[config.mk]
export PLATFORM = ihp-sg13g2
export DESIGN_NAME = sonic_tx_arbiter
export DESIGN_NICKNAME = d
export VERILOG_FILES = /design/src/rtl/sonic_tx_arbiter_pkg.sv /design/src/rtl/sonic_rr_picker.sv /design/src/rtl/sonic_tx_arbiter.sv
export SDC_FILE = /design/constraint.sdc
export NUM_CORES = 1
export LEC_CHECK = 0
export BUFFER_PORTS_ARGS = -buffer_cell sg13g2_buf_2
export CAP_MARGIN = 20
export CORE_AREA = 20 20 344 347
export CTS_BUF_LIST = sg13g2_buf_8 sg13g2_buf_16
export DETAILED_ROUTE_END_ITERATION = 12
export DIE_AREA = 0 0 364 367
export PLACE_DENSITY = 0.36
export SYNTH_ARGS = -nofsm -noshare
export SYNTH_HDL_FRONTEND = slang
export SYNTH_HIERARCHICAL = 1
export SYNTH_SLANG_ARGS = --single-unit
[constraint.sdc]
create_clock -name clk_in -period 2.9 [get_ports clk_in]
set_clock_uncertainty 0.2 [all_clocks]
set_input_delay 0 -clock clk_in [delete_from_list [all_inputs] [get_ports clk_in]]
set_output_delay 0 -clock clk_in [all_outputs]
set_load 0.01 [all_outputs]
[src/rtl/sonic_tx_arbiter_pkg.sv]
// sonic_tx_arbiter_pkg: shared constants and types for the PCIe TX arbiter
package sonic_tx_arbiter_pkg;
  localparam int TX_DESC_W = 128;
  localparam int REQ_DMA_RD = 0;
  localparam int REQ_DMA_WR = 1;
  localparam int REQ_RC_SLAVE = 2;
  typedef enum logic [1:0] {IDLE, GRANT, BUSY, RELEASE} tx_arb_state_t;
endpackage

[src/rtl/sonic_rr_picker.sv]
// sonic_rr_picker: combinational round-robin pick of the first set request at or after ptr
//   req   - request vector
//   ptr   - round-robin start index
//   grant - one-hot of the chosen request
//   idx   - index of the chosen request
//   valid - some request is set
module sonic_rr_picker #(
  parameter int N = 3,
  parameter int IW = 2
) (
  input  logic [N-1:0]  req,
  input  logic [IW-1:0] ptr,
  output logic [N-1:0]  grant,
  output logic [IW-1:0] idx,
  output logic          valid
);
  // First pass covers ptr..N-1, second pass wraps to 0..ptr-1.
  always_comb begin
    idx = '0;
    valid = 1'b0;
    for (int i = 0; i < N; i++)
      if (!valid && req[i] && IW'(i) >= ptr) begin
        valid = 1'b1;
        idx = IW'(i);
      end
    for (int i = 0; i < N; i++)
      if (!valid && req[i]) begin
        valid = 1'b1;
        idx = IW'(i);
      end
    grant = valid ? N'(1) << idx : '0;
  end
endmodule

[src/rtl/sonic_tx_arbiter.sv]
// sonic_tx_arbiter: packet-granular round-robin share of the PCIe core TX port
//   clk_in, rstn                  - clock, async active-low reset
//   req_tx_ready/busy             - per-requester packet pending / transmitting
//   req_tx_req/desc/data/dfr/dv   - per-requester TX signals, packed by index
//   req_tx_sel                    - registered one-hot grant
//   req_tx_ack/ws                 - core ack/ws routed to the granted requester
//   tx_req/desc/data/dfr/dv       - steered TX signals to the core
//   tx_ack/ws                     - from the core
//   arb_timeout                   - pulse when a stalled grant is reclaimed
module sonic_tx_arbiter
  import sonic_tx_arbiter_pkg::*;
#(
  parameter int NUM_REQ = 3,
  parameter int TX_DW = 128,
  parameter int GRANT_TIMEOUT = 15
) (
  input  logic                           clk_in,
  input  logic                           rstn,
  input  logic [NUM_REQ-1:0]             req_tx_ready,
  input  logic [NUM_REQ-1:0]             req_tx_busy,
  input  logic [NUM_REQ-1:0]             req_tx_req,
  input  logic [NUM_REQ*TX_DESC_W-1:0]   req_tx_desc,
  input  logic [NUM_REQ*TX_DW-1:0]       req_tx_data,
  input  logic [NUM_REQ-1:0]             req_tx_dfr,
  input  logic [NUM_REQ-1:0]             req_tx_dv,
  output logic [NUM_REQ-1:0]             req_tx_sel,
  output logic [NUM_REQ-1:0]             req_tx_ack,
  output logic [NUM_REQ-1:0]             req_tx_ws,
  output logic                           tx_req,
  output logic                           tx_dfr,
  output logic                           tx_dv,
  output logic [TX_DESC_W-1:0]           tx_desc,
  output logic [TX_DW-1:0]               tx_data,
  input  logic                           tx_ack,
  input  logic                           tx_ws,
  output logic                           arb_timeout
);
  localparam int IW = NUM_REQ > 1 ? $clog2(NUM_REQ) : 1;
  localparam int CW = $clog2(GRANT_TIMEOUT + 1);
  tx_arb_state_t state, state_nx;
  logic [IW-1:0] rr_ptr, rr_ptr_nx, winner, winner_nx, pick_idx;
  logic [CW-1:0] cnt, cnt_nx;
  logic [NUM_REQ-1:0] sel_nx, pick_oh;
  logic pick_valid, timeout_nx, granted, win_busy;
  sonic_rr_picker #(.N(NUM_REQ), .IW(IW)) u_picker (
    .req(req_tx_ready),
    .ptr(rr_ptr),
    .grant(pick_oh),
    .idx(pick_idx),
    .valid(pick_valid)
  );
  assign win_busy = req_tx_busy[winner];
  always_ff @(posedge clk_in or negedge rstn)
    if (!rstn) begin
      state <= IDLE;
      rr_ptr <= '0;
      winner <= '0;
      cnt <= '0;
      req_tx_sel <= '0;
      arb_timeout <= 1'b0;
    end else begin
      state <= state_nx;
      rr_ptr <= rr_ptr_nx;
      winner <= winner_nx;
      cnt <= cnt_nx;
      req_tx_sel <= sel_nx;
      arb_timeout <= timeout_nx;
    end
  // Grant stays visible through RELEASE; it drops on the way back to IDLE,
  // which forces one idle cycle between packets.
  always_comb begin
    state_nx = state;
    rr_ptr_nx = rr_ptr;
    winner_nx = winner;
    cnt_nx = cnt;
    sel_nx = req_tx_sel;
    timeout_nx = 1'b0;
    case (state)
      IDLE: begin
        sel_nx = pick_oh;
        if (pick_valid) begin
          winner_nx = pick_idx;
          cnt_nx = '0;
          state_nx = GRANT;
        end
      end
      GRANT:
        if (win_busy) state_nx = BUSY;
        else begin
          cnt_nx = cnt + 1'b1;
          if (cnt_nx == CW'(GRANT_TIMEOUT)) begin
            state_nx = RELEASE;
            timeout_nx = 1'b1;
          end
        end
      BUSY: state_nx = win_busy ? BUSY : RELEASE;
      default: begin
        sel_nx = '0;
        rr_ptr_nx = winner == IW'(NUM_REQ - 1) ? '0 : winner + 1'b1;
        state_nx = IDLE;
      end
    endcase
  end
  assign granted = |req_tx_sel;
  assign tx_req = granted & req_tx_req[winner];
  assign tx_dfr = granted & req_tx_dfr[winner];
  assign tx_dv = granted & req_tx_dv[winner];
  assign tx_desc = granted ? req_tx_desc[winner*TX_DESC_W +: TX_DESC_W] : '0;
  assign tx_data = granted ? req_tx_data[winner*TX_DW +: TX_DW] : '0;
  assign req_tx_ack = {NUM_REQ{tx_ack}} & req_tx_sel;
  assign req_tx_ws = {NUM_REQ{tx_ws}} & req_tx_sel;
endmodule
==> results of run 1 <==
-- path summary, 6_finish.rpt --
kind | cells after the start | slack, ns | from | endpoint
setup / recovery | 9 | 0.70 | winner[1] | tx_data[24]
hold / removal | 3 | 0.009 | req_tx_busy[1] | arb_timeout
setup reg to reg | 5 | 1.13 | winner[1] | state[1]
hold reg to reg | 2 | 0.13 | cnt[3] | arb_timeout
max in group asynchronous | 3 | 1.91 | rstn | state[1]
min in group asynchronous | 2 | 0.31 | rstn | req_tx_sel[0]
-- cells in the final DEF (no fill, tap or decap), types with 2 or more instances in the layout --
| cell | synthesis | final |
|---|---|---|
| a21oi_1 | 6 | 6 |
| a221oi_1 | 2 | 2 |
| a22oi_1 | 262 | 262 |
| and2_1 | 6 | 6 |
| buf_1 | 65 | 181 |
| buf_16 | 0 | 3 |
| buf_2 | 52 | 1064 |
| buf_4 | 0 | 3 |
| buf_8 | 3 | 2 |
| dfrbpq_1 | 14 | 14 |
| dlygate4sd3_1 | 0 | 3 |
| inv_1 | 8 | 8 |
| mux2_1 | 264 | 264 |
| nand2_1 | 8 | 8 |
| nand2_2 | 2 | 2 |
| nand2b_1 | 4 | 4 |
| nor2_1 | 261 | 261 |
| nor2b_1 | 8 | 8 |
| nor3_1 | 3 | 3 |
| o21ai_1 | 10 | 10 |
-- state kept, by name, summed over array words and instances, names as in the netlist --
signal       count
state            2
rr_ptr           2
cnt              4
req_tx_sel       3
winner           2
arb_timeout      1
-- stage by stage --
step / hold WS, ns / std cells / setup slack, ns / cell area, um2
after detailed placement: 0.01218 / 2114 / 0.7585 / 21830
after global routing: 0.01462 / 2121 / 0.4758 / 22020
after global placement: 0.009974 / 2114 / 0.8091 / 21830
after floorplan: -0.1293 / 984 / 1.722 / 11790
after CTS: 0.002321 / 2120 / 0.6189 / 22020
final: 0.009298 / 2121 / 0.6973 / 22020
-- metal layers --
metal / vias up / routed length, um / global-route usage [%]
Metal1: 5955 / - / -
Metal2: 6416 / 55420 / 23.53
Metal3: 316 / 56420 / 18.53
Metal4: 6 / 2809 / 0.2141
Metal5: - / 101 / 0.02549
-- area by class of cell --
cell class | instances | area, um2
fill | 7785 | 81920
timing repair buffer | 1253 | 11110
multi-input combinational | 842 | 10050
sequential | 14 | 685.8
clock buffer | 3 | 136.1
inverter | 8 | 43.55
antenna | 1 | 5.443
-- report_power, final --
part / switching [mW] / internal [mW] / total, mW
clock network: 0.0549 / 0.151 / 0.210
registers: 0.0578 / 0.358 / 0.415
logic: 4.80 / 3.39 / 8.18
-- synth_stat cells, drive strengths merged, types with 2 or more instances --
cell / n / area [um2]
a21oi: 6 / 54.43
a221oi: 2 / 29.03
a22oi: 262 / 2842
and2: 6 / 54.43
buf: 120 / 1014
dfrbpq: 14 / 685.8
inv: 8 / 43.55
mux2: 264 / 4790
nand2: 10 / 79.83
nand2b: 4 / 36.29
nor2: 261 / 1894
nor2b: 9 / 85.28
nor3: 3 / 27.22
o21ai: 10 / 90.72
-- logic make-up after synthesis --
kind of cell / after synthesis
mux: 264
buf+inv: 128
simple gates: 297
flops: 14
compound gates: 281
-- timing repair --
item	CTS	global route
hold buffers	3	0
endpoints found under the hold margin	10	0
resized for setup	0	0
-- worst max-delay path, cell delays in order (launching register included) --
cell and delay, ns:
dfrbpq_1 0.30, buf_2 0.19, buf_1 0.18, buf_1 0.21
buf_1 0.21, buf_1 0.27, mux2_1 0.22, a22oi_1 0.12
nor2_1 0.06, buf_2 0.10
==> impl_results.md, run 1 <==
- Tightest Hold Check Type: in -> reg
- Total track usage: 10.46%
- Vias per cell: ~6
- CTS tree: done
- GPL Wtd Cong: 0.6887
- Max-slew violations: 0
- Final-stage net count: ~2,900
- Via count: 12,690
- Worst slew pin tran: a little over 0.5 ns
- Core area: approximately 0.10 mm2
- Status: completed
- Compound-cell area share of the yosys netlist: 25.71%
- Initial Util: about 11%
- CP arrival: 2.00 ns
- Clk slew on worst S/H paths: about 0.020 ns
- Relative slew margins: between 70 and 80%
- Setup TNS: 0 ns
- Pin count of the biggest net entering global routing: 9
- Max-fanout violation count: 0
- Worst vdd ir: ~0.0041 V
- Inserted Clock Buffers: 3
- Post-Syn Instances: slightly below 1,000
- Rows: 85
- Remaining Overflow, GRT: 0
- Clock sink count: 14
- Die X: roughly 360 um
- Clock latency at the later pin of the worst-skew pair: 0.12 ns
- Tot Pwr: between 8 and 9 mW
- Mux contribution to synthesized area: 40.66%
- Tmin final: around 2.2 ns
- Fin crit share: 75.96%
- Mapped Nets: approximately 1,800
- CP startpoint kind: flop
- Root Driver: buf_16
- Core Util, Final: 21.19%
- Die Ht: 367 um
- Main combinational cell family by area after synthesis: multiplexers
- Clock Path Buffers: 2
- Max Cap Viol: 0
- Critical path class: reg -> out
- WL/cell: ~54 um
- Simple-Gate Fraction of Synth Area: a little under a fifth
- Pleak: roughly 5200 nW
- Synth Cell Area: roughly 0.012 mm2
- Worst setup EP type: output pin
- Fmax: 0.4540 GHz
- I/O pin count: roughly 1,100
- Buffers on Ports: roughly 1,100
- Critical Path RT: approximately 2.7 ns
- Xor and xnor area share after synthesis: 0%
- H-tree levels: 1
- Final HPWL DP: about 110,000 um
- First-pass DRT Iterations: 5
- Pwr/cell area: about 400 mW/mm2
- Final setup violation count: 0
- DRT Wirelength: ~110,000 um
- Worst Path Max Fanout: 8
- First-pass GRT wire length: approximately 140,000 um
- Main flop type after synthesis: dfrbpq_1
- TAP cells: 0
- RSZ-0062 raised after global routing: no
- Antenna violations before repair: 1
- Syn_area_per_cell: roughly 12 um2
- Post-CTS Repair Setup Buffers: 0
- Die footprint: 0.1336 mm2
- Synth unique cells: 23
- YS warnings: 4
- Share of post-route cells with drive strength above 1: 50.71%
- Drt drc: 0
- Hold Vio Cnt, Final: 0
- First-iteration detailed-routing DRC count: between 700 and 800
- Register area share after synthesis: 5.822%
- Vias in the first global route: around 14,000
- Flops & latches, synth: 14
- Area Overhead vs Synth: 86.80%
- Antenna Nets Post-Route: 0
No activity file was read; power rests on OpenSTA's default activity.
==> run 2: changes to the inputs <==
Settings changed: ABC_AREA set to 1, CORE_AREA 20 20 344 347 to 20 20 342 345, DIE_AREA 0 0 364 367 to 0 0 362 365.
Clock period 2.9 ns to 2 ns, I/O delays scaled along.
==> run 2 against run 1 <==
Compared with the run above:
- synthesized area shrank 13%
- critical path type unchanged
- die area shrank 1.1%
- critical endpoint is now tx_data[96]
- sequential share of layout area grew 0.25 points
- via count grew 0.53%
- final area shrank 7.5%
- highest routed layer unchanged
- largest power group unchanged
- register-to-register slack lost 0.48 ns
- synthesized cell count grew 2.6%
- non-clock buffer count grew 23
==> impl_results.md, run 2 <==
- Status: completed
- Tightest Hold Check Type: in -> out
- Synth top area share: 22.09% (-19 points)
- R2r endpoint: cnt[2]
- Most instantiated library cell after synthesis: nand2_1
- Compound-cell area share of the yosys netlist: 48.48% (+23 points)
- Clock latency at the later pin of the worst-skew pair: 0.12 ns (about the same)
- CP arrival: 1.52 ns (-0.48 ns)
- Hold Crit Start: tx_ack
- Main combinational cell family by area after synthesis: compound AO/OA/AOI/OAI gates
- Inserted Clock Buffers: 3 (unchanged)
- Remaining Overflow, GRT: 0 (unchanged)
- Critical path class: reg -> out
- R2R setup slack: 0.65 ns (-0.48 ns)
- Final HPWL DP: 104,000 um (-3.1%)
- Worst Path Max Fanout: 8 (unchanged)
- Hold Vio Cnt, Final: 0 (unchanged)
- First-pass GRT wire length: 139,600 um (-3.1%)
- Die footprint: 0.1321 mm2 (-1.1%)
- Post-CTS Repair Setup Buffers: 0 (unchanged)
- Clock sink count: 14 (unchanged)
- Flops & latches, synth: 14 (unchanged)
- Max-fanout violation count: 0 (unchanged)
- Total track usage: 10.30% (-0.16 points)
- Final worst setup slack: 0.2798 ns (-0.4174 ns)
- Post-Syn Instances: 1,010 (+2.6%)
- Final-stage net count: 2,959 (+1.7%)
- Max reg flops: 4 (unchanged)
- Register area share after synthesis: 6.681% (+0.86 points)
- Hold path endpoint: req_tx_ack[0]
- Mapped Nets: 1,797 (+1.5%)
- First-iteration detailed-routing DRC count: 848 (+8.3%)
- H-tree levels: 1 (unchanged)
- Final instance area: 0.02038 mm2 (-7.5%)
- CP startpoint kind: flop
- Cts hold-fix bufs: 4 (+1)
- First-pass DRT Iterations: 5 (unchanged)
- Antenna violations before repair: 3 (+2)
- Pin count of the biggest net entering global routing: 9 (unchanged)
- Rows: 85 (unchanged)
- Setup TNS: 0 ns (unchanged)
- Dpl cells: 2,163 (+2.3%)
- I/O pin count: 1,056 (unchanged)
- Via count: 12,760 (+0.53%)
- Pleak: 5244 nW (+0.83%)
- Tmin final: ~1.7 ns
- DRT Wirelength: 111,400 um (-2.9%)
- Die Ht: 365 um (-0.54%)
- Share of post-route cells with drive strength above 1: 51.20% (+0.49 points)
- Antenna diodes: 0 (-1)
- Cell taking the most area after synthesis: a22oi_1
- Reg2Reg Depth: 8 (+3)
- Final setup violation count: 0 (unchanged)
- Fillers: 7,873 (+1.1%)
- Wire length on Metal3: 62,760 um (+11%)
- Top cells by area, synth: a22oi_1 (22%), a21oi_1 (19%), nand2_1 (17%)
- Main flop type after synthesis: dfrbpq_1
- Cell Area, Placed: 0.02017 mm2 (-7.6%)
- Commonest non-fill, non-tap cell in the layout: buf_2
- Clock Path Buffers: 2 (unchanged)
- Fin crit share: a little under nine tenths
- Antenna Nets Post-Route: 0 (unchanged)
- Initial Util: 9.942% (-1.4 points)
- CTS tree: done
- Worst slack, placed: 0.3596 ns (-0.3990 ns)
- Area Overhead vs Synth: 98.34%
- Hold Path Cell Cnt: 4 (+1)
- Routed wl Metal4: 2703 um (-3.8%)
- Post-cts resize count: 0 (unchanged)
- Pwr/cell area: 552.8 mW/mm2 (+38%)
- YS warnings: 4 (unchanged)
- Mux contribution to synthesized area: 0.3535% (-40 points)
- Fmax: around 0.58 GHz
- Max Cap Viol: 0 (unchanged)
- Reg2reg start: rr_ptr[0]
- Syn_area_per_cell: 10.17 um2 (-15%)
- DRT Metal2 WL: 45,660 um (-18%)
- Worst vdd ir: 0.01206 V (+190%)
- Filler-free cell count of the finished design: 2,170 (+2.3%)
- Critical Path RT: 1.80 ns (-0.90 ns)
- Simple-Gate Fraction of Synth Area: 27.86% (+9.0 points)
- Buffers on Ports: 1,055 (unchanged)
- Vias in the first global route: 13,290 (-2.2%)
- Worst slew pin tran: 0.2876 ns (-0.2190 ns)
- Xor and xnor area share after synthesis: 0.1414% (+0.14 points)
- Worst setup EP type: output pin
- GPL Wtd Cong: 0.6910 (+0.33%)
- Clk slew on worst S/H paths: 0.02 ns (about the same)
- Register name with the most flops: cnt
- Synth unique cells: 24 (+4.3%)
- Vias per cell: 5.880 (-1.7%)
- Die X: 362 um (-0.55%)
- TAP cells: 0 (unchanged)
- Drt drc: 0 (unchanged)
- Synth Cell Area: 0.01027 mm2 (-13%)
- Top flop regs: cnt x4, req_tx_sel x3
- Core area: 0.1033 mm2 (-0.59%)
- Relative slew margins: 88.53% (+8.7 points)
- Most frequent cells in the layout: buf_2 (1,079), nand2_1 (243), a21oi_1 (212)
- RSZ-0062 raised after global routing: no
- WL/cell: 51.33 um (-5.1%)
- Max-slew violations: 0 (unchanged)
- Top cells by count, synth: nand2_1 (243), a21oi_1 (212), a22oi_1 (209)
- Root Driver: buf_16
run 2: cell types whose count changed after synthesis, moves of 43 or more:
| cell | previous run | this run |
|---|---|---|
| nor2b_1 | 8 | 51 |
| nor2_1 | 261 | 63 |
| a21oi_1 | 6 | 212 |
| nand2_1 | 8 | 243 |
| mux2_1 | 264 | 2 |
| buf_1 | 65 | 12 |
| a221oi_1 | 2 | 50 |
| a22oi_1 | 262 | 209 |
run 2: layout make-up:
type	instances	area, um2	area share [%]
Timing Repair Buffer	1276	11540	56.62
Clock buffer	3	136.1	0.6679
Sequential cell	14	685.8	3.366
Multi-Input combinational cell	855	7894	38.74
Inverter	22	123.4	0.6055
run 2: layer usage:
metal / part of all wire [%] / vias to the layer above / track usage, %
Metal1: - / 6046 / -
Metal2: 41 / 6291 / 19.92
Metal3: 56 / 395 / 20.90
Metal4: 2.4 / 28 / 0.08362
Metal5: 0.23 / - / 0.02565
run 2: critical path: stages (launching register included):
cell	delay (ns)
dfrbpq_1	0.21
inv_1	0.07
nor2_1	0.17
buf_8	0.16
buf_4	0.13
buf_1	0.16
a22oi_1	0.11
a21oi_1	0.23
buf_2	0.16
run 2: worst max path at each step:
stage | start | endpoint | slack, ns | cells after the start
after floorplan | rr_ptr[0] | cnt[3] | 0.97 | 8
after global placement | winner[1] | tx_data[41] | 0.40 | 8
after detailed placement | req_tx_sel[0] | tx_desc[18] | 0.36 | 7
after CTS | req_tx_sel[2] | tx_desc[18] | 0.21 | 7
after global routing | req_tx_sel[1] | tx_desc[18] | 0.11 | 7
final | winner[0] | tx_data[96] | 0.28 | 8
run 2: power by group:
group / internal [mW] / switching (mW)
sequential: 0.514 / 0.0626
clock: 0.218 / 0.0766
combinational: 3.81 / 6.58
run 2: stage by stage:
step | hold slack [ns] | power (mW) | util, %
global route | 0.03687 | 12.23 | 19.72
CTS | 0.02089 | 11.36 | 19.72
finish | 0.01719 | 11.26 | 19.72
floorplan | -0.1366 | 5.668 | -
global placement | -0.01225 | 11.05 | 19.52
detailed placement | -0.01323 | 11.02 | 19.52
run 2: cell families (layout without fill, tap and decap cells):
kind of cell / after synthesis / after routing
flip-flops: 14 / 14
XOR/XNOR: 1 / 1
multiplexers: 2 / 2
AO/OA/AOI/OAI: 477 / 477
buffers and inverters: 141 / 1301
AND/OR/NAND/NOR: 375 / 375
==> run 3: changes to the inputs <==
Settings changed: ABC_AREA 1 to not set, CORE_AREA 20 20 342 345 to 20 20 344 347, DIE_AREA 0 0 362 365 to 0 0 364 367, PLACE_DENSITY 0.36 to 0.37.
==> run 3 against run 2 <==
Compared with the run above:
- combinational power is 17% higher
- clock-buffer cell count stayed put
- cell count is 1.9% lower
- via count hardly changed
- setup slack worse by 0.11 ns
- worst hold slack worse by 0.0077 ns
- power is 16% higher
- wire length is 3.6% higher
- global-route usage is 0.20 points higher
- final area is 9.0% higher
- core utilization is 1.7 points higher
- critical path type unchanged
- critical endpoint is now tx_desc[61]
==> impl_results.md, run 3 (synthesized netlist as in run 1, its figures left out) <==
- Status: completed
- I/O pin count: 1,056 (unchanged)
- Crit-path most repeated cell: buf_1
- Final setup violation count: 0 (unchanged)
- Setup TNS: 0 ns (unchanged)
- Area of the multi-input gates: 0.01005 mm2 (+27%)
- Commonest non-fill, non-tap cell in the layout: buf_2
- Die footprint: 0.1336 mm2 (+1.1%)
- Tightest Hold Check Type: in -> out
- Rows: 85 (unchanged)
- Fin crit share: 91.32% (+5.3 points)
- Clk slew on worst S/H paths: 0.02 ns (about the same)
- Critical path's slowest cell: dfrbpq_1
- Antenna Nets Post-Route: 0 (unchanged)
- DRT Wirelength: 115,400 um (+3.6%)
- Share of post-route cells with drive strength above 1: 51.48% (+0.28 points)
- Die Ht: 367 um (+0.55%)
- Antenna diodes: 0 (unchanged)
- Total track usage: 10.49% (+0.20 points)
- Final-stage net count: 2,918 (-1.4%)
- Clock Path Buffers: 2 (unchanged)
- Final HPWL DP: 107,700 um (+3.5%)
- WL/cell: 54.21 um (+5.6%)
- Pwr/cell area: 588.2 mW/mm2 (+6.4%)
- Max-slew violations: 0 (unchanged)
- Pin count of the biggest net entering global routing: 9 (unchanged)
- Post-CTS Repair Setup Buffers: 0 (unchanged)
- Inserted Clock Buffers: 3 (unchanged)
- Register name with the most flops: cnt
- Register area: 687.7 um2 (+0.26%)
- H-tree levels: 1 (unchanged)
- Drt drc: 0 (unchanged)
- Worst Path Max Fanout: 8 (unchanged)
- CP arrival: 1.63 ns (+0.11 ns)
- CP Cell Sequence: inv_1, buf_4, buf_8, buf_1, buf_1, a22oi_1, nor2_1, buf_2
- First-iteration detailed-routing DRC count: 851 (+0.35%)
- Crit-path max cell delay: 0.22 ns (about the same)
- Most frequent cells in the layout: buf_2 (1,074), mux2_1 (264), a22oi_1 (262)
- First-pass GRT wire length: 144,500 um (+3.5%)
- Clock latency at the later pin of the worst-skew pair: 0.12 ns (about the same)
- Via count: 12,750 (-0.078%)
- Max-fanout violation count: 0 (unchanged)
- Worst setup EP type: output pin
- Fillers: 7,808 (-0.83%)
- CP startpoint kind: flop
- Area Overhead vs Synth: 88.44%
- Critical Path RT: 1.80 ns (about the same)
- Top flop regs: cnt x4, req_tx_sel x3
- CTS tree: done
- Clock sink count: 14 (unchanged)
- RSZ-0062 raised after global routing: no
- Tmin final: 1.826 ns (+0.1062 ns)
- GPL Wtd Cong: 0.7013 (+1.5%)
- Crit path max-delay family: buffers and inverters
- Vias in the first global route: 13,470 (+1.3%)
- Pleak: 5187 nW (-1.1%)
- Max reg flops: 4 (unchanged)
- Hold_ws: 0.009539 ns (-0.007653 ns)
- Die X: 364 um (+0.55%)
- Worst slew pin tran: 0.3223 ns (+0.03466 ns)
- Antenna violations before repair: 1 (-2)
- Critical path class: reg -> out
- Hold Vio Cnt, Final: 0 (unchanged)
- Remaining Overflow, GRT: 0 (unchanged)
- Relative slew margins: 87.15% (-1.4 points)
- Buffers on Ports: 1,055 (unchanged)
- TAP cells: 0 (unchanged)
- First-pass DRT Iterations: 5 (unchanged)
- Core area: 0.1039 mm2 (+0.60%)
- Root Driver: buf_16
- Worst vdd ir: 0.007409 V (-39%)
- Crit path buffers/inverters: 6 (+1)
- Max Cap Viol: 0 (unchanged)
- Fmax: 0.5475 GHz (-5.8%)
- Initial Util: 11.34% (+1.4 points)
- Vias per cell: 5.989 (+1.8%)
-- run 3: changes by cell type in the layout (fill, tap and decap cells not counted), moves of 6 or more --
cell | before | now
nor2b_1 | 51 | 7
nor2_1 | 63 | 261
nand2_1 | 243 | 8
a21oi_1 | 212 | 6
a22oi_1 | 209 | 262
a221oi_1 | 50 | 2
inv_1 | 20 | 8
mux2_1 | 2 | 264
and2_1 | 0 | 6
buf_8 | 15 | 7
-- run 3: final timing paths --
check,depth (start not counted),slack [ns],endpoint,start
setup / recovery,8,0.17,tx_desc[61],winner[0]
hold / removal,3,0.01,req_tx_ws[1],tx_ws
setup reg to reg,6,0.50,state[1],winner[0]
hold reg to reg,2,0.14,req_tx_sel[0],req_tx_sel[0]
max in group asynchronous,3,0.99,arb_timeout,rstn
min in group asynchronous,2,0.30,req_tx_sel[2],rstn
-- run 3: final cells by class --
| class | instances | area share [%] |
|---|---|---|
| Timing Repair Buffer | 1262 | 50.86 |
| Multi-Input combinational cell | 842 | 45.24 |
| Sequential cell | 14 | 3.095 |
| Clock buffer | 3 | 0.6125 |
| Inverter | 8 | 0.1960 |
-- run 3: repair_timing --
action,CTS,global route
setup endpoints to repair,2,14
hold buffers,3,0
cloned,0,0
resized for setup,1,5
hold endpoints to repair,9,0
-- run 3: metal layers --
metal,global-route usage (%),up-vias,routed length (um)
Metal4,0.04474,8,2672
Metal3,17.86,324,54690
Metal2,24.74,6453,58010
Metal5,0,-,41
Metal1,-,5965,-
-- run 3: per-stage QoR --
step	setup slack [ns]	instances	power (mW)	util (%)	cell area, um2
after floorplan	0.8223	984	6.645	-	11790
after global placement	0.1901	2123	12.84	21.18	22020
after detailed placement	0.1439	2123	12.88	21.18	22020
after CTS	0.01046	2129	13.24	21.36	22200
after global routing	0.007184	2129	14.15	21.37	22220
final	0.1736	2129	13.07	21.37	22220
-- run 3: where the power goes --
| part | total (mW) | switching (mW) | internal (mW) |
|---|---|---|---|
| Combinational | 12.2 | 7.07 | 5.09 |
| Clock | 0.303 | 0.0799 | 0.218 |
| Sequential | 0.609 | 0.0888 | 0.521 |
-- run 3: worst register-to-register path, stage delays in order, from the launching register on --
cell and delay, ns:
dfrbpq_1 0.23, inv_1 0.18, buf_4 0.17, buf_1 0.15, a22oi_1 0.23, a21oi_1 0.12, or2_1 0.11
